$ cat config.mk
export PLATFORM = ihp-sg13g2
export DESIGN_NAME = rsp_receiver_flat
export DESIGN_NICKNAME = d
export VERILOG_FILES = /design/src/rtl/sd_rsp_pkg.sv /design/src/rtl/rsp_receiver_if.sv /design/src/rtl/sd_crc7_gen.sv /design/src/rtl/rsp_receiver.sv /design/src/flat_wrapper.sv
export SDC_FILE = /design/constraint.sdc
export NUM_CORES = 1
export LEC_CHECK = 0
export ABC_AREA = 1
export BUFFER_PORTS_ARGS = -buffer_cell sg13g2_buf_4
export CAP_MARGIN = 10
export CORE_MARGIN = 25
export CORE_UTILIZATION = 40
export CTS_CLUSTER_DIAMETER = 80
export CTS_CLUSTER_SIZE = 5
export DETAILED_ROUTE_END_ITERATION = 7
export GPL_TIMING_DRIVEN = 0
export HOLD_SLACK_MARGIN = 0.03
export PLACE_DENSITY = 0.61
export SLEW_MARGIN = 5
export SYNTH_ARGS = -nofsm -noshare
export SYNTH_HDL_FRONTEND = slang
export SYNTH_HIERARCHICAL = 1
export SYNTH_SLANG_ARGS = --single-unit
$ cat constraint.sdc
create_clock -name sd_clk_i -period 1.4 [get_ports sd_clk_i]
set_input_delay 0.28 -clock sd_clk_i [delete_from_list [all_inputs] [get_ports sd_clk_i]]
set_output_delay 0.28 -clock sd_clk_i [all_outputs]
set_load 0.1 [all_outputs]
$ cat src/rtl/sd_rsp_pkg.sv
// Shared constants, state encoding and the serial CRC7 step for the SD CMD-line response receiver.
package sd_rsp_pkg;

    localparam int RspShortBits    = 48;
    localparam int RspLongBits     = 136;
    localparam int PayloadBits     = 120;
    localparam int IdxFirstBit     = 2;
    localparam int PayloadFirstBit = 8;
    localparam logic [6:0] Crc7Poly = 7'h09;

    typedef logic [1:0] rsp_state_e;
    localparam rsp_state_e ST_IDLE       = 2'd0;
    localparam rsp_state_e ST_WAIT_START = 2'd1;
    localparam rsp_state_e ST_RECEIVE    = 2'd2;
    localparam rsp_state_e ST_BUSY       = 2'd3;

    function automatic logic [6:0] crc7_step(input logic [6:0] crc, input logic din);
        logic fb;
        fb = din ^ crc[6];
        return {crc[5:0], 1'b0} ^ (fb ? Crc7Poly : 7'h00);
    endfunction

endpackage

$ cat src/rtl/rsp_receiver_if.sv
// Host-side bundle of the response receiver; busy ports exist only with RSP_BUSY_DETECT_EN.
// Handshake: start_i is a one-cycle request taken only in IDLE; rsp_valid_o is a one-cycle completion pulse.
interface rsp_receiver_if;
    import sd_rsp_pkg::*;

    logic                   cmd_i;
    logic                   start_i;
    logic                   long_rsp_i;
    logic                   crc_check_en_i;
    logic                   idx_check_en_i;
    logic [5:0]             cmd_idx_i;
    logic                   abort_i;
    logic                   receiving_o;
    logic                   rsp_valid_o;
    logic [PayloadBits-1:0] rsp_o;
    logic [5:0]             rsp_idx_o;
    logic                   timeout_err_o;
    logic                   crc_err_o;
    logic                   end_bit_err_o;
    logic                   idx_err_o;
    rsp_state_e             state_o;
`ifdef RSP_BUSY_DETECT_EN
    logic                   busy_en_i;
    logic                   dat0_i;
    logic                   busy_o;
`endif

    modport master (
`ifdef RSP_BUSY_DETECT_EN
        output busy_en_i, dat0_i, input busy_o,
`endif
        output cmd_i, start_i, long_rsp_i, crc_check_en_i, idx_check_en_i, cmd_idx_i, abort_i,
        input  receiving_o, rsp_valid_o, rsp_o, rsp_idx_o, timeout_err_o, crc_err_o,
               end_bit_err_o, idx_err_o, state_o
    );

    modport slave (
`ifdef RSP_BUSY_DETECT_EN
        input busy_en_i, dat0_i, output busy_o,
`endif
        input  cmd_i, start_i, long_rsp_i, crc_check_en_i, idx_check_en_i, cmd_idx_i, abort_i,
        output receiving_o, rsp_valid_o, rsp_o, rsp_idx_o, timeout_err_o, crc_err_o,
               end_bit_err_o, idx_err_o, state_o
    );

endinterface

$ cat src/rtl/sd_crc7_gen.sv
// Serial CRC7 (x^7+x^3+1) generator: clear has priority, one bit folded in per enabled cycle.
module sd_crc7_gen
    import sd_rsp_pkg::*;
(
    input  logic       clk,
    input  logic       rst,
    input  logic       clr,
    input  logic       en,
    input  logic       din,
    output logic [6:0] crc
);

    always_ff @(posedge clk) begin
        if (rst || clr) begin
            crc <= 7'h00;
        end else if (en) begin
            crc <= crc7_step(crc, din);
        end
    end

endmodule

$ cat src/rtl/rsp_receiver.sv
// SD CMD-line response receiver (48-bit R1/R3/R6/R7, 136-bit R2) with CRC/index checks and Ncr timeout.
// Optional DAT0 busy wait after the end bit is compiled in with RSP_BUSY_DETECT_EN.
module rsp_receiver
    import sd_rsp_pkg::*;
#(
    parameter int TimeoutCycles = 64,
    parameter int WaitCntWidth  = $clog2(TimeoutCycles + 1)
) (
    input logic           sd_clk_i,
    input logic           rst_i,
    rsp_receiver_if.slave bus
);

    rsp_state_e             state;
    logic                   long_q, crc_chk_q, idx_chk_q;
    logic [5:0]             idx_exp_q;
    logic [WaitCntWidth-1:0] wait_cnt;
    logic [7:0]             bit_cnt, cur_bit, last_bit, payload_last, crc_first;
    logic [PayloadBits-1:0] shift_q, rsp_q;
    logic [5:0]             idx_sh, rsp_idx_q;
    logic                   trans_q;
    logic [6:0]             rx_crc, crc_rem;
    logic                   rsp_valid_q, timeout_q, crc_err_q, end_err_q, idx_err_q;
    logic                   crc_en, crc_clr;
`ifdef RSP_BUSY_DETECT_EN
    logic                   busy_en_q, busy_q;
    logic [1:0]             busy_cnt;
`endif

    // Frame bit positions counted from the start bit (bit 0, first on the wire).
    assign last_bit     = long_q ? 8'(RspLongBits - 1) : 8'(RspShortBits - 1);
    assign payload_last = last_bit - 8'd8;
    assign crc_first    = long_q ? 8'(PayloadFirstBit) : 8'd0;
    assign crc_clr      = (state == ST_IDLE) && bus.start_i && !bus.abort_i;

    always_comb begin
        cur_bit = (state == ST_RECEIVE) ? bit_cnt : 8'd0;
        crc_en  = 1'b0;
        if (!bus.abort_i && ((state == ST_WAIT_START && !bus.cmd_i) || state == ST_RECEIVE)) begin
            crc_en = (cur_bit >= crc_first) && (cur_bit <= payload_last);
        end
    end

    sd_crc7_gen u_crc (
        .clk (sd_clk_i),
        .rst (rst_i),
        .clr (crc_clr),
        .en  (crc_en),
        .din (bus.cmd_i),
        .crc (crc_rem)
    );

    always_ff @(posedge sd_clk_i) begin
        if (rst_i) begin
            state       <= ST_IDLE;
            long_q      <= 1'b0;
            crc_chk_q   <= 1'b0;
            idx_chk_q   <= 1'b0;
            idx_exp_q   <= 6'd0;
            wait_cnt    <= '0;
            bit_cnt     <= 8'd0;
            shift_q     <= '0;
            idx_sh      <= 6'd0;
            trans_q     <= 1'b0;
            rx_crc      <= 7'd0;
            rsp_q       <= '0;
            rsp_idx_q   <= 6'd0;
            rsp_valid_q <= 1'b0;
            timeout_q   <= 1'b0;
            crc_err_q   <= 1'b0;
            end_err_q   <= 1'b0;
            idx_err_q   <= 1'b0;
`ifdef RSP_BUSY_DETECT_EN
            busy_en_q   <= 1'b0;
            busy_q      <= 1'b0;
            busy_cnt    <= 2'd0;
`endif
        end else begin
            rsp_valid_q <= 1'b0;
            if (bus.abort_i) begin
                state <= ST_IDLE;
`ifdef RSP_BUSY_DETECT_EN
                busy_q <= 1'b0;
`endif
            end else begin
                case (state)
                    ST_IDLE: begin
                        if (bus.start_i) begin
                            long_q    <= bus.long_rsp_i;
                            crc_chk_q <= bus.crc_check_en_i;
                            idx_chk_q <= bus.idx_check_en_i;
                            idx_exp_q <= bus.cmd_idx_i;
                            wait_cnt  <= '0;
                            bit_cnt   <= 8'd0;
                            shift_q   <= '0;
                            idx_sh    <= 6'd0;
                            trans_q   <= 1'b0;
                            rx_crc    <= 7'd0;
                            rsp_q     <= '0;
                            rsp_idx_q <= 6'd0;
                            timeout_q <= 1'b0;
                            crc_err_q <= 1'b0;
                            end_err_q <= 1'b0;
                            idx_err_q <= 1'b0;
`ifdef RSP_BUSY_DETECT_EN
                            busy_en_q <= bus.busy_en_i;
`endif
                            state     <= ST_WAIT_START;
                        end
                    end
                    ST_WAIT_START: begin
                        if (!bus.cmd_i) begin
                            bit_cnt <= 8'd1;
                            state   <= ST_RECEIVE;
                        end else if (wait_cnt == WaitCntWidth'(TimeoutCycles - 1)) begin
                            timeout_q   <= 1'b1;
                            rsp_valid_q <= 1'b1;
                            state       <= ST_IDLE;
                        end else begin
                            wait_cnt <= wait_cnt + WaitCntWidth'(1);
                        end
                    end
                    ST_RECEIVE: begin
                        if (bit_cnt == 8'd1) trans_q <= bus.cmd_i;
                        if (bit_cnt >= 8'(IdxFirstBit) && bit_cnt < 8'(PayloadFirstBit))
                            idx_sh <= {idx_sh[4:0], bus.cmd_i};
                        if (bit_cnt >= 8'(PayloadFirstBit) && bit_cnt <= payload_last)
                            shift_q <= {shift_q[PayloadBits-2:0], bus.cmd_i};
                        if (bit_cnt > payload_last && bit_cnt < last_bit)
                            rx_crc <= {rx_crc[5:0], bus.cmd_i};
                        if (bit_cnt == last_bit) begin
                            rsp_valid_q <= 1'b1;
                            rsp_q       <= shift_q;
                            rsp_idx_q   <= idx_sh;
                            crc_err_q   <= crc_chk_q && (crc_rem != rx_crc);
                            end_err_q   <= !bus.cmd_i;
                            idx_err_q   <= idx_chk_q &&
                                           (trans_q || (idx_sh != (long_q ? 6'h3F : idx_exp_q)));
                            state       <= ST_IDLE;
`ifdef RSP_BUSY_DETECT_EN
                            if (busy_en_q) begin
                                state    <= ST_BUSY;
                                busy_q   <= 1'b1;
                                busy_cnt <= 2'd0;
                            end
`endif
                        end else begin
                            bit_cnt <= bit_cnt + 8'd1;
                        end
                    end
`ifdef RSP_BUSY_DETECT_EN
                    // The card may not drive DAT0 low immediately, so its first two samples are ignored.
                    ST_BUSY: begin
                        if (busy_cnt != 2'd2) begin
                            busy_cnt <= busy_cnt + 2'd1;
                        end else if (bus.dat0_i) begin
                            busy_q <= 1'b0;
                            state  <= ST_IDLE;
                        end
                    end
`endif
                    default: state <= ST_IDLE;
                endcase
            end
        end
    end

    assign bus.receiving_o   = (state == ST_RECEIVE);
    assign bus.rsp_valid_o   = rsp_valid_q;
    assign bus.rsp_o         = rsp_q;
    assign bus.rsp_idx_o     = rsp_idx_q;
    assign bus.timeout_err_o = timeout_q;
    assign bus.crc_err_o     = crc_err_q;
    assign bus.end_bit_err_o = end_err_q;
    assign bus.idx_err_o     = idx_err_q;
    assign bus.state_o       = state;
`ifdef RSP_BUSY_DETECT_EN
    assign bus.busy_o        = busy_q;
`endif

endmodule

$ cat src/flat_wrapper.sv
// flat-port wrapper written by rule: the top's interface ports become plain ports
module rsp_receiver_flat import sd_rsp_pkg::*;
#(
    parameter int TimeoutCycles = 64,
    parameter int WaitCntWidth  = $clog2(TimeoutCycles + 1)
)
  (sd_clk_i, rst_i, bus_cmd_i, bus_start_i, bus_long_rsp_i, bus_crc_check_en_i, bus_idx_check_en_i, bus_cmd_idx_i, bus_abort_i, bus_receiving_o, bus_rsp_valid_o, bus_rsp_o, bus_rsp_idx_o, bus_timeout_err_o, bus_crc_err_o, bus_end_bit_err_o, bus_idx_err_o, bus_state_o);
  rsp_receiver_if bus_i ();
  input logic sd_clk_i;
  input logic rst_i;
  input wire logic [$bits(bus_i.cmd_i)-1:0] bus_cmd_i;
  input wire logic [$bits(bus_i.start_i)-1:0] bus_start_i;
  input wire logic [$bits(bus_i.long_rsp_i)-1:0] bus_long_rsp_i;
  input wire logic [$bits(bus_i.crc_check_en_i)-1:0] bus_crc_check_en_i;
  input wire logic [$bits(bus_i.idx_check_en_i)-1:0] bus_idx_check_en_i;
  input wire logic [$bits(bus_i.cmd_idx_i)-1:0] bus_cmd_idx_i;
  input wire logic [$bits(bus_i.abort_i)-1:0] bus_abort_i;
  output wire logic [$bits(bus_i.receiving_o)-1:0] bus_receiving_o;
  output wire logic [$bits(bus_i.rsp_valid_o)-1:0] bus_rsp_valid_o;
  output wire logic [$bits(bus_i.rsp_o)-1:0] bus_rsp_o;
  output wire logic [$bits(bus_i.rsp_idx_o)-1:0] bus_rsp_idx_o;
  output wire logic [$bits(bus_i.timeout_err_o)-1:0] bus_timeout_err_o;
  output wire logic [$bits(bus_i.crc_err_o)-1:0] bus_crc_err_o;
  output wire logic [$bits(bus_i.end_bit_err_o)-1:0] bus_end_bit_err_o;
  output wire logic [$bits(bus_i.idx_err_o)-1:0] bus_idx_err_o;
  output wire logic [$bits(bus_i.state_o)-1:0] bus_state_o;
  assign bus_i.cmd_i = bus_cmd_i;
  assign bus_i.start_i = bus_start_i;
  assign bus_i.long_rsp_i = bus_long_rsp_i;
  assign bus_i.crc_check_en_i = bus_crc_check_en_i;
  assign bus_i.idx_check_en_i = bus_idx_check_en_i;
  assign bus_i.cmd_idx_i = bus_cmd_idx_i;
  assign bus_i.abort_i = bus_abort_i;
  assign bus_receiving_o = bus_i.receiving_o;
  assign bus_rsp_valid_o = bus_i.rsp_valid_o;
  assign bus_rsp_o = bus_i.rsp_o;
  assign bus_rsp_idx_o = bus_i.rsp_idx_o;
  assign bus_timeout_err_o = bus_i.timeout_err_o;
  assign bus_crc_err_o = bus_i.crc_err_o;
  assign bus_end_bit_err_o = bus_i.end_bit_err_o;
  assign bus_idx_err_o = bus_i.idx_err_o;
  assign bus_state_o = bus_i.state_o;
  rsp_receiver #(.TimeoutCycles(TimeoutCycles), .WaitCntWidth(WaitCntWidth)) u_core (.sd_clk_i(sd_clk_i), .rst_i(rst_i), .bus(bus_i));
endmodule
$ cat ihp-sg13g2_excerpts/config.mk
# From ihp-sg13g2/config.mk (excerpt)
# The design's config.mk overrides what is set with ?=.
export DONT_USE_CELLS += \
sg13g2_lgcp_1 \
sg13g2_sighold \
sg13g2_slgcp_1 \
sg13g2_dfrbp_2
export IO_PLACER_V ?= Metal2
export IO_PLACER_H ?= Metal3
export MIN_ROUTING_LAYER    ?= Metal2
export MAX_ROUTING_LAYER    ?= Metal5
$ cat ihp-sg13g2_excerpts/tech.lef
# From ihp-sg13g2/lef/sg13g2_tech.lef (excerpt)
LAYER Metal2
  TYPE ROUTING ;
  DIRECTION VERTICAL ;
  PITCH 0.48 ;
  WIDTH 0.20 ;
END Metal2
LAYER Metal3
  TYPE ROUTING ;
  DIRECTION HORIZONTAL ;
  PITCH 0.42 ;
  WIDTH 0.20 ;
END Metal3
LAYER Metal4
  TYPE ROUTING ;
  DIRECTION VERTICAL ;
  PITCH 0.48 ;
  WIDTH 0.20 ;
END Metal4
LAYER Metal5
  TYPE ROUTING ;
  DIRECTION HORIZONTAL ;
  PITCH 0.42 ;
  WIDTH 0.20 ;
END Metal5
# From ihp-sg13g2/lef/sg13g2_stdcell.lef (excerpt)
SITE CoreSite
  CLASS CORE ;
  SIZE 0.48 BY 3.78 ;
END CoreSite
$ cat ihp-sg13g2_excerpts/setRC.tcl
# From ihp-sg13g2/setRC.tcl (excerpt)
# Resistance in kohm and capacitance in pF, per um of wire. Final timing uses extracted values instead.
set_layer_rc -layer Metal2 -resistance 2.53519E-03 -capacitance 1.69121E-04
set_layer_rc -layer Metal3 -resistance 1.54329E-03 -capacitance 1.82832E-04
set_layer_rc -layer Metal4 -resistance 6.31424E-04 -capacitance 1.66454E-04
set_layer_rc -layer Metal5 -resistance 6.84051E-04 -capacitance 8.57431E-05
set_wire_rc -signal -resistance 2.07259E-03 -capacitance 1.73072E-04
set_wire_rc -clock -resistance 2.48603E-03 -capacitance 1.44812E-04
$ cat ihp-sg13g2_excerpts/cells.lib
/* Parts of the Liberty data used for synthesis and timing (excerpt, values as in the source).
   Cells: for some kinds of gate, the type with the most instances after synthesis (run 1). It also
   covers part of the worst setup path after layout (run 1). Delay tables are given for some arcs of
   that path, cut to the rows and columns near its slews and loads. Where several tables fit an
   arc's edges, the slowest sets its delay; tables that set no delay on this path are left out.
   Further tables are examples, with their first few index points only. Everything else is left out.
   */
/* ihp-sg13g2/lib/sg13g2_stdcell_typ_1p20V_25C.lib */
library (sg13g2_stdcell_typ_1p20V_25C) {
  delay_model : table_lookup;
  capacitive_load_unit (1,pf);
  leakage_power_unit : "1pW";
  time_unit : "1ns";
  voltage_unit : "1V";
  input_threshold_pct_fall : 50;
  input_threshold_pct_rise : 50;
  nom_temperature : 25;
  nom_voltage : 1.2;
  output_threshold_pct_fall : 50;
  output_threshold_pct_rise : 50;
  slew_lower_threshold_pct_fall : 20;
  slew_lower_threshold_pct_rise : 20;
  slew_upper_threshold_pct_fall : 80;
  slew_upper_threshold_pct_rise : 80;
  operating_conditions (sg13g2_stdcell_typ_1p20V_25C) {
    process : 1;
    temperature : 25;
    voltage : 1.2;
  }
  lu_table_template (TIMING_DELAY_7x7ds1) {
    variable_1 : input_net_transition;
    variable_2 : total_output_net_capacitance;
  }
  power_lut_template (passive_POWER_7x1ds1) {
    variable_1 : input_transition_time;
  }
  cell (sg13g2_a21oi_1) {
    area : 9.072;
    cell_leakage_power : 114.477;
    pin (Y) {
      direction : "output";
      function : "!((A1*A2)+B1)";
      max_capacitance : 0.3;
    }
    pin (A1) {
      direction : "input";
      capacitance : 0.00301392;
    }
    pin (A2) {
      direction : "input";
      capacitance : 0.00304949;
    }
    pin (B1) {
      direction : "input";
      capacitance : 0.00287829;
    }
  }
  cell (sg13g2_a21oi_2) {
    area : 14.5152;
    pin (Y) {
      direction : "output";
      function : "!((A1*A2)+B1)";
      max_capacitance : 0.6;
      timing () {
        related_pin : "B1";
        timing_sense : negative_unate;
        timing_type : combinational;
        when : "(A1 * !A2)";
        cell_fall (TIMING_DELAY_7x7ds1) {
          index_1 ("0.0966, 0.174, 0.3294");
          index_2 ("0.001, 0.0468");
          values ( \
            "0.0394624, 0.119988", \
            "0.0497939, 0.154382", \
            "0.0622819, 0.205823" \
          );
        }
      }
    }
    pin (A1) {
      direction : "input";
      capacitance : 0.00581304;
    }
    pin (A2) {
      direction : "input";
      capacitance : 0.00608028;
    }
    pin (B1) {
      direction : "input";
      capacitance : 0.00564011;
    }
  }
  cell (sg13g2_buf_16) {
    area : 45.36;
    pin (X) {
      direction : "output";
      function : "A";
      max_capacitance : 4.8;
      timing () {
        related_pin : "A";
        timing_sense : positive_unate;
        timing_type : combinational;
        cell_fall (TIMING_DELAY_7x7ds1) {
          index_1 ("0.0186, 0.0966");
          index_2 ("0.001, 0.3744");
          values ( \
            "0.0631229, 0.12956", \
            "0.100157, 0.167888" \
          );
        }
      }
    }
    pin (A) {
      direction : "input";
      capacitance : 0.0170499;
    }
  }
  cell (sg13g2_dfrbpq_1) {
    area : 48.9888;
    cell_leakage_power : 510.516;
    pin (Q) {
      direction : "output";
      function : "IQ";
      max_capacitance : 0.3;
      timing () {
        related_pin : "CLK";
        timing_sense : non_unate;
        timing_type : rising_edge;
        cell_fall (TIMING_DELAY_7x7ds1) {
          index_1 ("0.0186, 0.0966");
          index_2 ("0.001, 0.0234, 0.039");
          values ( \
            "0.154285, 0.209118, 0.243731", \
            "0.191894, 0.246853, 0.281603" \
          );
        }
      }
    }
    pin (CLK) {
      direction : "input";
      capacitance : 0.00276968;
      internal_power () {
        rise_power (passive_POWER_7x1ds1) {
          index_1 ("0.0186, 0.0966");
          values ( \
            "0.0110468, 0.0106605" \
          );
        }
      }
    }
    pin (D) {
      direction : "input";
      capacitance : 0.00141962;
    }
    pin (RESET_B) {
      direction : "input";
      capacitance : 0.00508666;
    }
    ff (IQ,IQN) {
      clear : "RESET_B'";
      clocked_on : "CLK";
      next_state : "D";
    }
  }
  cell (sg13g2_inv_1) {
    area : 5.4432;
    cell_leakage_power : 63.0032;
    pin (Y) {
      direction : "output";
      function : "!(A)";
      max_capacitance : 0.3;
    }
    pin (A) {
      direction : "input";
      capacitance : 0.00286745;
    }
  }
  cell (sg13g2_inv_2) {
    area : 7.2576;
    pin (Y) {
      direction : "output";
      function : "!(A)";
      max_capacitance : 0.6;
      timing () {
        related_pin : "A";
        timing_sense : negative_unate;
        timing_type : combinational;
        cell_fall (TIMING_DELAY_7x7ds1) {
          index_1 ("0.0186, 0.0966, 0.174");
          index_2 ("0.001, 0.0468");
          values ( \
            "0.0173028, 0.0716669", \
            "0.0342181, 0.117249", \
            "0.0429622, 0.15119" \
          );
        }
      }
    }
    pin (A) {
      direction : "input";
      capacitance : 0.00567488;
    }
  }
  cell (sg13g2_nand2_1) {
    area : 7.2576;
    cell_leakage_power : 81.2456;
    pin (Y) {
      direction : "output";
      function : "!(A*B)";
      max_capacitance : 0.3;
      timing () {
        related_pin : "A";
        timing_sense : negative_unate;
        timing_type : combinational;
        cell_fall (TIMING_DELAY_7x7ds1) {
          index_1 ("0.0186, 0.0966, 0.174");
          index_2 ("0.001, 0.0234");
          values ( \
            "0.0301493, 0.124142", \
            "0.0529312, 0.165599", \
            "0.0657727, 0.201198" \
          );
        }
      }
    }
    pin (A) {
      direction : "input";
      capacitance : 0.00288593;
    }
    pin (B) {
      direction : "input";
      capacitance : 0.00297812;
    }
  }
  cell (sg13g2_nor2_1) {
    area : 7.2576;
    cell_leakage_power : 82.9235;
    pin (Y) {
      direction : "output";
      function : "!(A+B)";
      max_capacitance : 0.3;
    }
    pin (A) {
      direction : "input";
      capacitance : 0.00304068;
    }
    pin (B) {
      direction : "input";
      capacitance : 0.00291906;
    }
  }
  cell (sg13g2_nor2b_2) {
    area : 12.7008;
    pin (Y) {
      direction : "output";
      function : "!(A+!B_N)";
      max_capacitance : 0.6;
      timing () {
        related_pin : "B_N";
        timing_sense : positive_unate;
        timing_type : combinational;
        cell_rise (TIMING_DELAY_7x7ds1) {
          index_1 ("0.0186, 0.0966");
          index_2 ("0.001, 0.0468");
          values ( \
            "0.0785573, 0.213982", \
            "0.116584, 0.252127" \
          );
        }
      }
    }
    pin (A) {
      direction : "input";
      capacitance : 0.00567165;
    }
    pin (B_N) {
      direction : "input";
      capacitance : 0.00268047;
    }
  }
  cell (sg13g2_o21ai_1) {
    area : 9.072;
    pin (Y) {
      direction : "output";
      function : "!((A1+A2)*B1)";
      max_capacitance : 0.3;
      timing () {
        related_pin : "A2";
        timing_sense : negative_unate;
        timing_type : combinational;
        cell_rise (TIMING_DELAY_7x7ds1) {
          index_1 ("0.0186, 0.0966");
          index_2 ("0.001, 0.0234, 0.039");
          values ( \
            "0.0584838, 0.216364, 0.323736", \
            "0.0878974, 0.251992, 0.359716" \
          );
        }
      }
    }
    pin (A1) {
      direction : "input";
      capacitance : 0.00337155;
    }
    pin (A2) {
      direction : "input";
      capacitance : 0.0033406;
    }
    pin (B1) {
      direction : "input";
      capacitance : 0.00320963;
    }
  }
}
; After elaboration in Yosys (flattened, before gate mapping)
; Index checks and enable logic that the tools add are counted.
[classes]
n_eq_ne = 19
n_bitwise = 3
reduce_logical = 30
muxes = 47
addsub = 3
order_cmp = 8
[op_table]
columns = operator, count
row1 = $pmux 120 s2, 2
row2 = $mux 120, 3
row3 = $mux 8, 5
row4 = $mux 7, 4
row5 = $pmux 7 s2, 2
row6 = $mux 6, 4
row7 = $pmux 6 s2, 2
row8 = $pmux 8 s3, 1
row9 = $reduce_and 4->1, 5
row10 = $le 8x8->1, 2
row11 = $reduce_and 5->1, 3
row12 = $ne 2x2->1 const B, 6
row13 = $pmux 1 s2, 6
row14 = $mux 1, 11
row15 = $logic_and 1x1->1, 10
row16 = $ne 2x1->1 const B, 5
row17 = $add 8x1->8 const B, 1
row18 = $eq 8x1->1 const B, 1
row19 = $eq 8x8->1, 1
row20 = $ge 8x2->1 const B, 1
row21 = $ge 8x4->1 const B, 1
row22 = $ge 8x8->1, 1
row23 = $gt 8x8->1, 1
row24 = $lt 8x4->1 const B, 1
row25 = other kinds (22), 31
[totals]
register_bits = 298
wordCells = 129
out_inout_bits = 134

; Longest topological paths before layout
; Gate-level depths: netlist (run 1).
[logic_depth]
word_depth = 6
ltp_mapped = 14
mapped_depth_nobuf = 11

; By module
; Netlist (run 1), hierarchy kept.
[by_module_without_submodules]
columns = mod, cells_each, instances, seq_area_each_um2, area_each_um2
row1 = rsp_receiver, 1507, 1, 14255.7, 25399.8
row2 = sd_crc7_gen, 35, 1, 342.9, 586.1

; Worst setup path before layout (run 1)
; Ideal clock, no wire load.
[synth_timing]
path_type = register to register
from = reg u_core.state[0] (netlist: u_core/bus.state_o[0])
to = reg u_core.u_crc.crc[1]
stages_incl_launch_ff = 9
arrival_ns = 1.973
slack_ns = -0.703
synth_period_minus_slack_ns = 2.103
n_path_buf = 3
path_cell_list = dfrbpq_1 -> buf_4 -> nor2_2 -> buf_4 -> buf_1 -> a221oi_1 -> inv_1 -> o21ai_1 -> a21oi_1
[synth_via]
elab_chain_len = 5
elab_cells_between_ends = 14
[synth_lines]
columns = element, line
row1 = "start, declared", rsp_receiver.sv:14  ; rsp_state_e state;
row2 = "start signal, assigned", rsp_receiver.sv:55  ; state <= ST_IDLE;
row3 = "start signal, assigned", rsp_receiver.sv:81  ; state <= ST_IDLE;
row4 = "start signal, assigned", rsp_receiver.sv:108  ; state <= ST_WAIT_START;
row5 = $eq 2x2->1 (*), -
row6 = net bus_receiving_o, flat_wrapper.sv:18  ; output wire logic [$bits(bus_i.receiving_o)-1:0] bus_receiving_o;
row7 = $mux 8, rsp_receiver.sv:37  ; cur_bit = (state == ST_RECEIVE) ? bit_cnt : 8'd0;
row8 = $ge 8x8->1 or $le 8x8->1 (tied branches), rsp_receiver.sv:40  ; crc_en = (cur_bit >= crc_first) && (cur_bit <= payload_last);
row9 = $logic_and 1x1->1, rsp_receiver.sv:40
row10 = $mux 1 (*), rsp_receiver.sv:39  ; if (!bus.abort_i && ((state == ST_WAIT_START && !bus.cmd_i) || state == ST_RECEIVE)) begin
row11 = net u_core.crc_en, rsp_receiver.sv:24  ; logic crc_en, crc_clr;
row12 = "end signal, assigned", sd_crc7_gen.sv:17  ; crc <= crc7_step(crc, din);
row13 = "end, declared", sd_crc7_gen.sv:10  ; output logic [6:0] crc
; Mark *: on every way through the listed nets, which the timed path passes. The rest lies on a longest branch.
; A chain may end at the register's enable or synchronous reset.

; Worst setup path after layout (run 1)
[layout_timing]
from = reg u_core.bit_cnt[3]
to = reg u_core.shift_q[96]
[layout_via]
elab_chain_len = 4
elab_cells_between_ends = 5
[layout_lines]
columns = element, line
row1 = "start, declared", rsp_receiver.sv:18  ; logic [7:0] bit_cnt, cur_bit, last_bit, payload_last, crc_first;
row2 = "start signal, assigned", rsp_receiver.sv:148  ; bit_cnt <= bit_cnt + 8'd1;
row3 = $ge 8x4->1 or $le 8x8->1 (tied branches), rsp_receiver.sv:127  ; if (bit_cnt >= 8'(PayloadFirstBit) && bit_cnt <= payload_last)
row4 = $logic_and 1x1->1 (*), rsp_receiver.sv:127
row5 = $ne 2x1->1 (no line) (*), -
row6 = $reduce_and 4->1 (no line) (*), -
row7 = "end signal, assigned", rsp_receiver.sv:128  ; shift_q <= {shift_q[PayloadBits-2:0], bus.cmd_i};
row8 = "end, declared", rsp_receiver.sv:19  ; logic [PayloadBits-1:0] shift_q, rsp_q;
; Mark *: on every way between the ends. The rest lies on a longest branch, timed or not.

; The excerpt's cells in the synthesized netlist (run 1)
[synth_cells_by_type]
columns = lib_cell, count, total_area_um2
row1 = dfrbpq_1, 298, 14598.7
row2 = a21oi_1, 234, 2122.8
row3 = nor2_1, 213, 1545.9
row4 = nand2_1, 192, 1393.5
row5 = inv_1, 115, 626.0
row6 = o21ai_1, 114, 1034.2
row7 = a21oi_2, 63, 914.5
row8 = buf_16, 6, 272.2
row9 = inv_2, 6, 43.5
row10 = nor2b_2, 5, 63.5
row11 = types not in the excerpt (21), 296, 3371.2
row12 = total, 1542, 25985.8

; Cell delays on the worst setup path of the routed design (run 1)
; With extracted wires. A load is pins plus wire; the timer also models wire resistance, so a delay can differ from the table's value at that load.
[layout_path_start]
path_type = register to register
launch_clock_arrival_ns = 0.3840
[layout_path_arcs]
columns = lib_cell, pins, edge_in_out, wire_delay_in_ns, input_transition_ns, load_cap_pF, arc_delay_ns
row1 = dfrbpq_1, CLK->Q, rise->fall, 0.0000, 0.0204, 0.0097, 0.1764
row2 = buf_8, A->X, fall->fall, 0.0001, 0.0383, 0.0206, 0.0793
row3 = inv_4, A->Y, fall->rise, 0.0002, 0.0236, 0.0136, 0.0270
row4 = nand2_1, A->Y, rise->fall, 0.0001, 0.0216, 0.0038, 0.0427
row5 = nand2_1, B->Y, fall->rise, 0.0000, 0.0351, 0.0051, 0.0444
row6 = nor2b_2, B_N->Y, rise->rise, 0.0000, 0.0362, 0.0109, 0.1164
row7 = inv_2, A->Y, rise->fall, 0.0001, 0.0665, 0.0120, 0.0450
row8 = o21ai_1, A2->Y, fall->rise, 0.0002, 0.0316, 0.0115, 0.1379
row9 = nand2_2, A->Y, rise->fall, 0.0002, 0.1441, 0.0098, 0.0821
row10 = buf_8, A->X, fall->fall, 0.0001, 0.0599, 0.0304, 0.0930
row11 = buf_16, A->X, fall->fall, 0.0006, 0.0276, 0.1249, 0.0883
row12 = buf_16, A->X, fall->fall, 0.0018, 0.0386, 0.0465, 0.0804
row13 = buf_16, A->X, fall->fall, 0.0017, 0.0249, 0.0340, 0.0719
row14 = buf_16, A->X, fall->fall, 0.0008, 0.0223, 0.0468, 0.0729
row15 = o21ai_1, A2->Y, fall->rise, 0.0010, 0.0244, 0.0182, 0.1823
row16 = a21oi_2, B1->Y, rise->fall, 0.0005, 0.2076, 0.0064, 0.0658
[layout_capture]
arrival_ns = 1.7971
required_time_ns = 1.6606
slack_ns = -0.1364

==> key figures, run 1 <==
Outcome
  – Status: finished with violations
  – Violated checks: max-fanout violations, negative setup slack

GRT
  – GRT Resource Usage Total: 0.0832
  – Initial antenna violation count: 0
  – GRT overflow: 0
  – Largest net degree at the start of global routing: 17
  – Global-route wire length before repair: 90400 µm
  – Vias in the first global route: 12883

Routing
  – Metal3 wire length: 26500 µm
  – Drt pass-1 iters: 5
  – DRC Markers: 0
  – Via/cell ratio: 5.47
  – Initial DRC count: 689
  – Final ANT Viol Nets: 0
  – DR WL/cell: 27.7 µm
  – DR WL Metal4: 2350 µm
  – Final WL: 62800 µm
  – Via Count: 12374
  – Metal2 Wirelength: 33900 µm

Floorplanning
  – Total core area: 64400 µm²
  – Die area: 93000 µm²
  – Num rows: 67
  – Die X: 305 µm
  – I/O pin count: 148
  – Initial Utilization: 0.403
  – Tap cell count: 0
  – Die height: 305 µm

Worst setup path
  – Reg2reg start: u_core/bit_cnt[3]
  – CP Data Arrival Time: 1.80 ns
  – CP dominant cell by count: buf_16
  – Crit Path Category: flip-flop to flip-flop
  – WP buf/inv: 8
  – Reg2reg end: u_core/shift_q[96]
  – Critical path's top delay family: buffers and inverters
  – Critical Path Source Type: flip-flop
  – Crit-path cells: buf_8 > inv_4 > nand2_1 > nand2_1 > nor2b_2 > inv_2 > o21ai_1 > nand2_2 > buf_8 > buf_16 > buf_16 > buf_16 > buf_16 > o21ai_1 > a21oi_2
  – Worst stage delay on the critical path: 0.18 ns
  – Reg2Reg Depth: 15
  – Setup slack, reg-to-reg: -0.14 ns
  – Worst setup EP type: flip-flop
  – Max FO, Critical Path: 8
  – Crit-path slowest cell: dfrbpq_1
  – CP Data Required Time: 1.66 ns

STA
  – Max Freq: 651 MHz
  – Max-fanout violation count: 1
  – Measured slew at the worst slew-check pin: 0.331 ns
  – Setup ws final: -0.136 ns
  – Final period util: 1.10
  – Min Tclk post-route: 1.54 ns
  – Max-slew violations: 0
  – Setup tns final: -7.23 ns
  – Rel. slew slack: 0.868
  – Clock skew: 0.00978 ns
  – Final setup vio count: 172
  – Final Hold Violating Endpoints: 0
  – RSZ-0062 raised after global routing: true

CTS
  – Clock tree buffer depth: 3
  – CTS Root Cell: buf_8
  – Clk Latency, worst-skew pair: 0.39 ns
  – Cts bufs inserted: 77
  – H-tree depth: 4
  – Clk slew on worst S/H paths: 0.02 ns
  – CTS tree: built
  – Clock sink count: 298

Synth
  – Synthesized flop and latch total: 298
  – Synth top cells by count: dfrbpq_1, a21oi_1, nor2_1
  – Prevailing post-synth register cell: dfrbpq_1
  – Most numerous cell in the Yosys netlist: dfrbpq_1
  – Area share of the largest cell type after synthesis: 0.562
  – Mapped cell area: 26000 µm²
  – Top post-synthesis cells by area: dfrbpq_1, a21oi_1, nor2_1, nand2_1, o21ai_1
  – Largest area contributor in the netlist: dfrbpq_1
  – Avg Inst Size Synth: 16.9 µm²
  – Sequential fraction of the synthesis area: 0.562
  – Synth cell types: 31
  – Yosys warns: 5
  – Cells after synthesis: 1542

Placed design
  – Detail Placement HPWL: 43100 µm
  – GPL Wtd Cong: 0.521
  – Dpl cell area: 31100 µm²
  – Pre-CTS WS: -1.38 ns
  – I/O Buffers: 147

Power and ir drop
  – Leakage: 1910 nW
  – Worst vdd ir: 18.6 mV
  – Power density cells: 654 nW/µm²

Finish
  – Total Nets Final: 2272
  – Area added between synthesis and finish: 56.6%
  – Ant. Diodes: 0
  – Fill count: 3053
  – Cell area after layout: 40700 µm²
  – Fraction of layout cells with a size suffix above 1: 0.382

Flow run
  – Maxcap violations: 0

Hold path
  – Worst hold start: bus_idx_check_en_i
  – Worst hold path class: input pin to flip-flop
  – Hold Path Cell Cnt: 3
  – Worst hold endpoint: u_core/idx_chk_q
-- logic make-up after synthesis --
kind of cell	count (synthesis)	synth area share
other	2	0.000559
buffers and inverters	239	0.0955
AND/OR/NAND/NOR	578	0.178
XOR/XNOR	13	0.00726
AO/OA/AOI/OAI	412	0.157
flip-flops	298	0.562
-- registers in the layout (all words and copies together) (netlist names), 2 cells and up --
name / cells
u_core/u_crc/crc: 7
u_core/idx_exp_q: 6
u_core/idx_sh: 6
u_core/rx_crc: 7
u_core/bus.rsp_o: 120
u_core/bus.rsp_idx_o: 6
u_core/shift_q: 120
u_core/bit_cnt: 8
u_core/wait_cnt: 7
u_core/bus.state_o: 2
-- worst max path at each step --
stage                          start                   to  cells past startpoint
2_1_floorplan  u_core/bus.state_o[1]  u_core/u_crc/crc[1]                     10
3_3_place_gp   u_core/bus.state_o[1]  u_core/u_crc/crc[2]                     10
3_5_place_dp   u_core/bus.state_o[1]   u_core/shift_q[71]                     16
4_1_cts        u_core/bus.state_o[1]  u_core/u_crc/crc[3]                     15
5_1_grt                u_core/long_q   u_core/shift_q[96]                     14
6_report           u_core/bit_cnt[3]   u_core/shift_q[96]                     15
-- routing by layer --
layer	up-vias	track usage	part of all wire
Metal1	6462	-	-
Metal2	5628	0.201	0.54
Metal3	284	0.133	0.42
Metal4	0	0.00573	0.037
Metal5	-	0	0
-- timing repair --
action | CTS | global route
pin swaps | 112 | 95
setup endpoints to repair | 287 | 275
setup buffers | 57 | 49
hold buffers | 4 | 0
gates resized for setup | 436 | 290
hold endpoints to repair | 4 | 0
-- through the flow --
| step | hold slack, ns | cells | power (mW) | utilization |
|---|---|---|---|---|
| floorplan | 0.262 | 1838 | 13.5 | - |
| global placement | 0.272 | 1985 | 14.0 | 0.471 |
| detailed placement | 0.276 | 2094 | 14.1 | 0.483 |
| CTS | 0.0347 | 2235 | 26.3 | 0.597 |
| global route | 0.0324 | 2263 | 27.3 | 0.632 |
| finish | 0.0643 | 2263 | 26.6 | 0.632 |
-- worst min-delay path, stage by stage --
cell     delay, ns
buf_4         0.06
inv_1         0.03
a21oi_1       0.05
-- final cells by class --
cell class | instances | area [µm²] | area share
Clock buffer | 83 | 3670 | 0.0901
Inverter | 126 | 791 | 0.0194
Tie cell | 298 | 2160 | 0.0531
Multi-Input combinational cell | 1003 | 10400 | 0.255
Clock inverter | 1 | 7.26 | 0.000178
Sequential cell | 298 | 14600 | 0.359
Buffer | 98 | 2120 | 0.0522
Timing Repair Buffer | 356 | 6950 | 0.171
-- layout by cell type (no fill, tap or decap) --
cell type | Yosys | layout
tiehi | 2 | 298
dfrbpq_1 | 298 | 292
a21oi_2 | 63 | 204
buf_16 | 6 | 175
buf_4 | 18 | 165
nor2_1 | 213 | 151
nand2_1 | 192 | 118
o21ai_1 | 114 | 114
inv_1 | 115 | 111
buf_1 | 43 | 108
nand2_2 | 23 | 97
a21oi_1 | 234 | 93
nor2_2 | 13 | 75
nor3_1 | 95 | 61
buf_8 | 32 | 54
nor3_2 | 2 | 36
buf_2 | 14 | 31
nand3_1 | 20 | 20
xnor2_1 | 9 | 9
inv_2 | 6 | 7
nor2b_1 | 6 | 6
dfrbpq_2 | 0 | 6
inv_4 | 3 | 5
nor2b_2 | 5 | 5
nand2b_1 | 5 | 5
dlygate4sd3_1 | 0 | 4
xor2_1 | 4 | 4
inv_8 | 1 | 3
nand4_1 | 2 | 2
a221oi_1 | 1 | 1
inv_16 | 1 | 1
nor4_1 | 1 | 1
nand3b_1 | 1 | 1
-- where the power goes --
part	internal [mW]	total (mW)	switching (mW)
sequential	12.0	12.2	0.161
combinational	1.29	2.78	1.49
clock	8.34	11.6	3.30
total	21.7	26.6	4.95
Note: power is estimated with default switching activity, not from simulation.
==> run 2: changes to the inputs <==
CORE_UTILIZATION = 53   (was 40)
PLACE_DENSITY = 0.78   (was 0.61)
==> run 2 against run 1 <==
Against the previous run: the run still ends with max-fanout violations, negative setup slack unresolved; clock power about the same; critical path depth grew 1; sequential power about the same; die area decreased by 21%; critical path type unchanged.
==> key figures, run 2 (synthesized netlist as in run 1, its figures left out) <==
Placed design
  – Pre-CTS WS: -1.14 ns
  – I/O Buffers: 147
  – GPL Wtd Cong: 0.533
  – Detail Placement HPWL: 41900 µm

CTS
  – Clock tree buffer depth: 3
  – Clock sink count: 298
  – CTS Root Cell: buf_8
  – Clk Latency, worst-skew pair: 0.40 ns
  – Clk slew on worst S/H paths: 0.02 ns
  – CTS tree: built
  – H-tree depth: 4
  – Cts bufs inserted: 77

Finish
  – Commonest cells after routing, fill and taps aside: tiehi, dfrbpq_1, buf_4, nor2_1, a21oi_2
  – Area added between synthesis and finish: 50.1%
  – Fill count: 1510
  – Total Nets Final: 2259
  – Commonest non-fill, non-tap cell in the layout: tiehi
  – Fraction of layout cells with a size suffix above 1: 0.328
  – Ant. Diodes: 0

Floorplanning
  – Initial Utilization: 0.537
  – I/O pin count: 148
  – Die X: 271 µm
  – Tap cell count: 0
  – Total core area: 48400 µm²
  – Die height: 271 µm
  – Die area: 73700 µm²
  – Num rows: 58

Routing
  – Drt pass-1 iters: 5
  – Final WL: 70600 µm
  – Initial DRC count: 1165
  – Via Count: 13694
  – Via/cell ratio: 6.09
  – Final ANT Viol Nets: 0
  – DR WL/cell: 31.4 µm
  – DRC Markers: 0

Worst setup path
  – Reg2reg start: u_core/bit_cnt[3]
  – Max FO, Critical Path: 8
  – CP Data Arrival Time: 1.85 ns
  – Reg2reg end: u_core/shift_q[34]
  – CP Data Required Time: 1.66 ns
  – Setup slack, reg-to-reg: -0.19 ns
  – Worst setup EP type: flip-flop
  – Critical Path Source Type: flip-flop
  – Crit Path Category: flip-flop to flip-flop
  – Reg2Reg Depth: 16

Power and ir drop
  – Worst vdd ir: 10.2 mV
  – Power density cells: 679 nW/µm²
  – Leakage: 1050 nW

STA
  – Max-fanout violation count: 1
  – Setup ws final: -0.185 ns
  – Final setup vio count: 217
  – Final period util: 1.13
  – Rel. slew slack: 0.869
  – Hold WS: 0.0577 ns
  – Final Hold Violating Endpoints: 0
  – Clock skew: 0.0139 ns
  – Min Tclk post-route: 1.59 ns
  – Setup tns final: -19.02 ns
  – Max-slew violations: 0
  – RSZ-0062 raised after global routing: true
  – Measured slew at the worst slew-check pin: 0.328 ns
  – Max Freq: 631 MHz

Hold path
  – Worst hold endpoint: u_core/idx_exp_q[5]
  – Worst hold path class: input pin to flip-flop
  – Worst hold start: bus_cmd_idx_i[5]
  – Hold Path Cell Cnt: 3

GRT
  – Global-route wire length before repair: 99500 µm
  – Largest net degree at the start of global routing: 17
  – Initial antenna violation count: 0
  – GRT Resource Usage Total: 0.117
  – GRT overflow: 0
  – Vias in the first global route: 13312

Outcome
  – Status: finished with violations
  – Violated checks: max-fanout violations, negative setup slack

Flow run
  – Maxcap violations: 0
==> run 2: cell types whose count changed in the layout (fill, tap and decap cells not counted), sizes merged <==
cell / before / now
buf: 533 / 523
dlygate4sd3: 4 / 1
==> run 2: per-layer routing <==
layer | vias up | wire length (µm) | global-route usage | part of all wire
Metal1 | 6438 | - | - | -
Metal2 | 6471 | 36900 | 0.306 | 0.52
Metal3 | 776 | 27100 | 0.165 | 0.38
Metal4 | 9 | 6450 | 0.0135 | 0.091
Metal5 | - | 27 | 0 | 0.00038
==> run 2: worst max-delay path, stage by stage (launching register included) <==
cell,delay (ns)
dfrbpq_2,0.18
buf_8,0.08
inv_8,0.02
nand2_2,0.04
nand2_2,0.05
nor2b_2,0.14
inv_2,0.05
o21ai_1,0.15
nand2_2,0.09
buf_8,0.10
buf_16,0.09
buf_16,0.08
buf_16,0.08
buf_16,0.08
buf_16,0.08
a21oi_2,0.08
nor3_1,0.06
==> run 2: layout make-up <==
class / instances / area [µm²] / area share
tie cells: 298 / 2160 / 0.0555
clock inverters: 1 / 7.26 / 0.000186
repair buffers: 332 / 5610 / 0.144
plain buffers: 109 / 2260 / 0.0580
multi-input cells: 1003 / 9880 / 0.253
inverters: 126 / 798 / 0.0205
flip-flops and latches: 298 / 14600 / 0.375
clock buffers: 83 / 3670 / 0.0940
==> run 2: how the worst max path moves through the flow <==
stage	start	end
after global placement	u_core/bus.state_o[1]	u_core/u_crc/crc[1]
after floorplan	u_core/bus.state_o[1]	u_core/u_crc/crc[1]
after CTS	u_core/bus.state_o[1]	u_core/u_crc/crc[3]
after detailed placement	u_core/bus.state_o[1]	u_core/bus.rsp_o[65]
final	u_core/bit_cnt[3]	u_core/shift_q[34]
after global routing	u_core/bit_cnt[3]	u_core/shift_q[77]
==> run 2: through the flow <==
stage,utilization,instances,area (µm²),total power [mW]
3_3_place_gp,0.627,1985,30300,13.9
6_report,0.806,2250,39000,26.5
2_1_floorplan,-,1838,28200,13.5
3_5_place_dp,0.643,2094,31100,14.1
4_1_cts,0.789,2237,38200,26.2
5_1_grt,0.806,2250,39000,27.0
==> run 2: report_power, final <==
group	internal [mW]	total, mW	switching (mW)
Sequential	12.0	12.2	0.168
Combinational	1.09	2.60	1.51
Clock	8.35	11.7	3.30
Total	21.5	26.5	4.98
==> run 2: what timing repair did <==
item / CTS / global route
setup buffers: 62 / 19
pin swaps: 93 / 42
hold endpoints to repair: 0 / 1
resized for setup: 379 / 147
setup endpoints to repair: 287 / 278
hold buffers: 0 / 1
==> run 3: changes to the inputs <==
SETUP_SLACK_MARGIN = 0.02   (was unset)
==> run 3 against run 2 <==
Against the previous run: the flow still finishes with violations (max-fanout violations, negative setup slack); combinational power grew 11%; die area is the same; worst hold slack gained 0.00099 ns; critical endpoint is now u_core/shift_q[69]; register-to-register slack lost 0.07 ns; critical path type unchanged; routed wire length grew 15%; sequential share of layout area shrank 0.89 points; global-route usage grew 0.070 points; sequential power is essentially flat; largest power group unchanged; non-clock buffer count grew 13; core utilization grew 2.0 points.
==> key figures, run 3 (synthesized netlist as in run 1, its figures left out) <==
STA
  – Min Tclk post-route: 1.65 ns
  – Setup ws final: -0.252 ns
  – Final period util: 1.18
  – Final setup vio count: 272
  – Clock skew: 0.0193 ns
  – Max Freq: 605 MHz
  – Final Hold Violating Endpoints: 0
  – Setup tns final: -39.31 ns
  – Max-slew violations: 0
  – Measured slew at the worst slew-check pin: 0.363 ns
  – Max-fanout violation count: 1
  – Rel. slew slack: 0.855
  – RSZ-0062 raised after global routing: true

Worst setup path
  – CP Data Required Time: 1.68 ns
  – Critical Path Source Type: flip-flop
  – Worst stage delay on the critical path: 0.18 ns
  – Crit Path Category: flip-flop to flip-flop
  – Max FO, Critical Path: 8
  – Worst setup EP type: flip-flop
  – Critical path's top delay family: buffers and inverters
  – Crit-path cells: buf_8 > inv_1 > o21ai_1 > nor2b_2 > inv_2 > o21ai_1 > nand2_2 > buf_8 > buf_16 > buf_4 > buf_8 > buf_16 > buf_16 > o21ai_1 > a21oi_2
  – Crit-path slowest cell: dfrbpq_1
  – WP buf/inv: 9
  – CP Data Arrival Time: 1.93 ns

Outcome
  – Violated checks: max-fanout violations, negative setup slack
  – Status: finished with violations

Floorplanning
  – Die X: 271 µm
  – Die height: 271 µm
  – Tap cell count: 0
  – I/O pin count: 148
  – Total core area: 48400 µm²
  – Initial Utilization: 0.537
  – Num rows: 58
  – Die area: 73700 µm²

Finish
  – Commonest cells after routing, fill and taps aside: tiehi, dfrbpq_1, a21oi_2
  – Fraction of layout cells with a size suffix above 1: 0.350
  – Area added between synthesis and finish: 53.7%
  – Commonest non-fill, non-tap cell in the layout: tiehi
  – Total Nets Final: 2272
  – Fin cells: 2263
  – Cell area after layout: 39900 µm²
  – Ant. Diodes: 0

Placed design
  – Detail Placement HPWL: 41900 µm
  – Dpl cell area: 31100 µm²
  – Pre-CTS WS: -1.14 ns
  – GPL Wtd Cong: 0.533
  – Placed cells: 2094
  – I/O Buffers: 147

GRT
  – Initial antenna violation count: 0
  – GRT Resource Usage Total: 0.118
  – GRT overflow: 0
  – Global-route wire length before repair: 99800 µm
  – Vias in the first global route: 13238
  – Largest net degree at the start of global routing: 17

CTS
  – Cts bufs inserted: 77
  – CTS Hold Bufs: 0
  – Clock sink count: 298
  – Clk slew on worst S/H paths: 0.02 ns
  – H-tree depth: 4
  – CTS tree: built
  – Clock tree buffer depth: 3
  – Clk Latency, worst-skew pair: 0.40 ns
  – CTS Root Cell: buf_8

Power and ir drop
  – Worst vdd ir: 12.2 mV
  – Leakage: 1030 nW
  – Power density cells: 672 nW/µm²

Routing
  – DRC Markers: 0
  – DR WL/cell: 35.9 µm
  – Via Count: 14763
  – Via/cell ratio: 6.52
  – Final WL: 81200 µm
  – Drt pass-1 iters: 5
  – Final ANT Viol Nets: 0
  – Initial DRC count: 1488

Hold path
  – Worst hold path class: input pin to flip-flop

Flow run
  – Maxcap violations: 0
==> run 3: final timing paths <==
| check | start | depth (start not counted) | endpoint | slack, ns |
|---|---|---|---|---|
| worst max-delay path | u_core/bit_cnt[7] | 15 | u_core/shift_q[69] | -0.25 |
| worst min-delay path | bus_cmd_idx_i[5] | 3 | u_core/idx_exp_q[5] | 0.06 |
| worst max register to register | u_core/bit_cnt[7] | 15 | u_core/shift_q[69] | -0.25 |
| worst min register to register | u_core/wait_cnt[6] | 2 | u_core/wait_cnt[6] | 0.28 |
==> run 3: area by class of cell <==
class	instances	area (µm²)
flip-flops and latches	298	14600
multi-input cells	1003	10100
fillers	1369	8460
repair buffers	349	6380
clock buffers	83	3670
plain buffers	105	2230
tie cells	298	2160
inverters	126	807
clock inverters	1	7.26
==> run 3: per-layer routing <==
| layer | up-vias | global-route usage | wire length [µm] |
|---|---|---|---|
| Metal1 | 6460 | - | - |
| Metal2 | 7053 | 0.311 | 39700 |
| Metal3 | 1222 | 0.165 | 30000 |
| Metal4 | 28 | 0.0123 | 11400 |
| Metal5 | - | 0 | 121 |
==> run 3: what timing repair did <==
action,CTS,global route
endpoints found under the hold margin,0,0
pin swaps,93,50
setup buffers,64,36
setup endpoints to repair,289,277
gates resized for setup,387,230
==> run 3: through the flow <==
stage	power, mW	util	hold slack, ns
final	26.9	0.825	0.0587
after global routing	27.4	0.825	0.0619
after CTS	26.2	0.790	0.0350
after detailed placement	14.1	0.643	0.278
after global placement	13.9	0.627	0.271
after floorplan	13.5	-	0.262
==> run 3: worst min-delay path, delay by kind of cell <==
kind,cells,cell delay [ns]
AO/OA/AOI/OAI,1,0.05
buffers and inverters,2,0.09
==> run 3: power by group <==
group	internal, mW	switching [mW]
Sequential	12.0	0.190
Combinational	1.23	1.65
Clock	8.35	3.40
Total	21.6	5.24
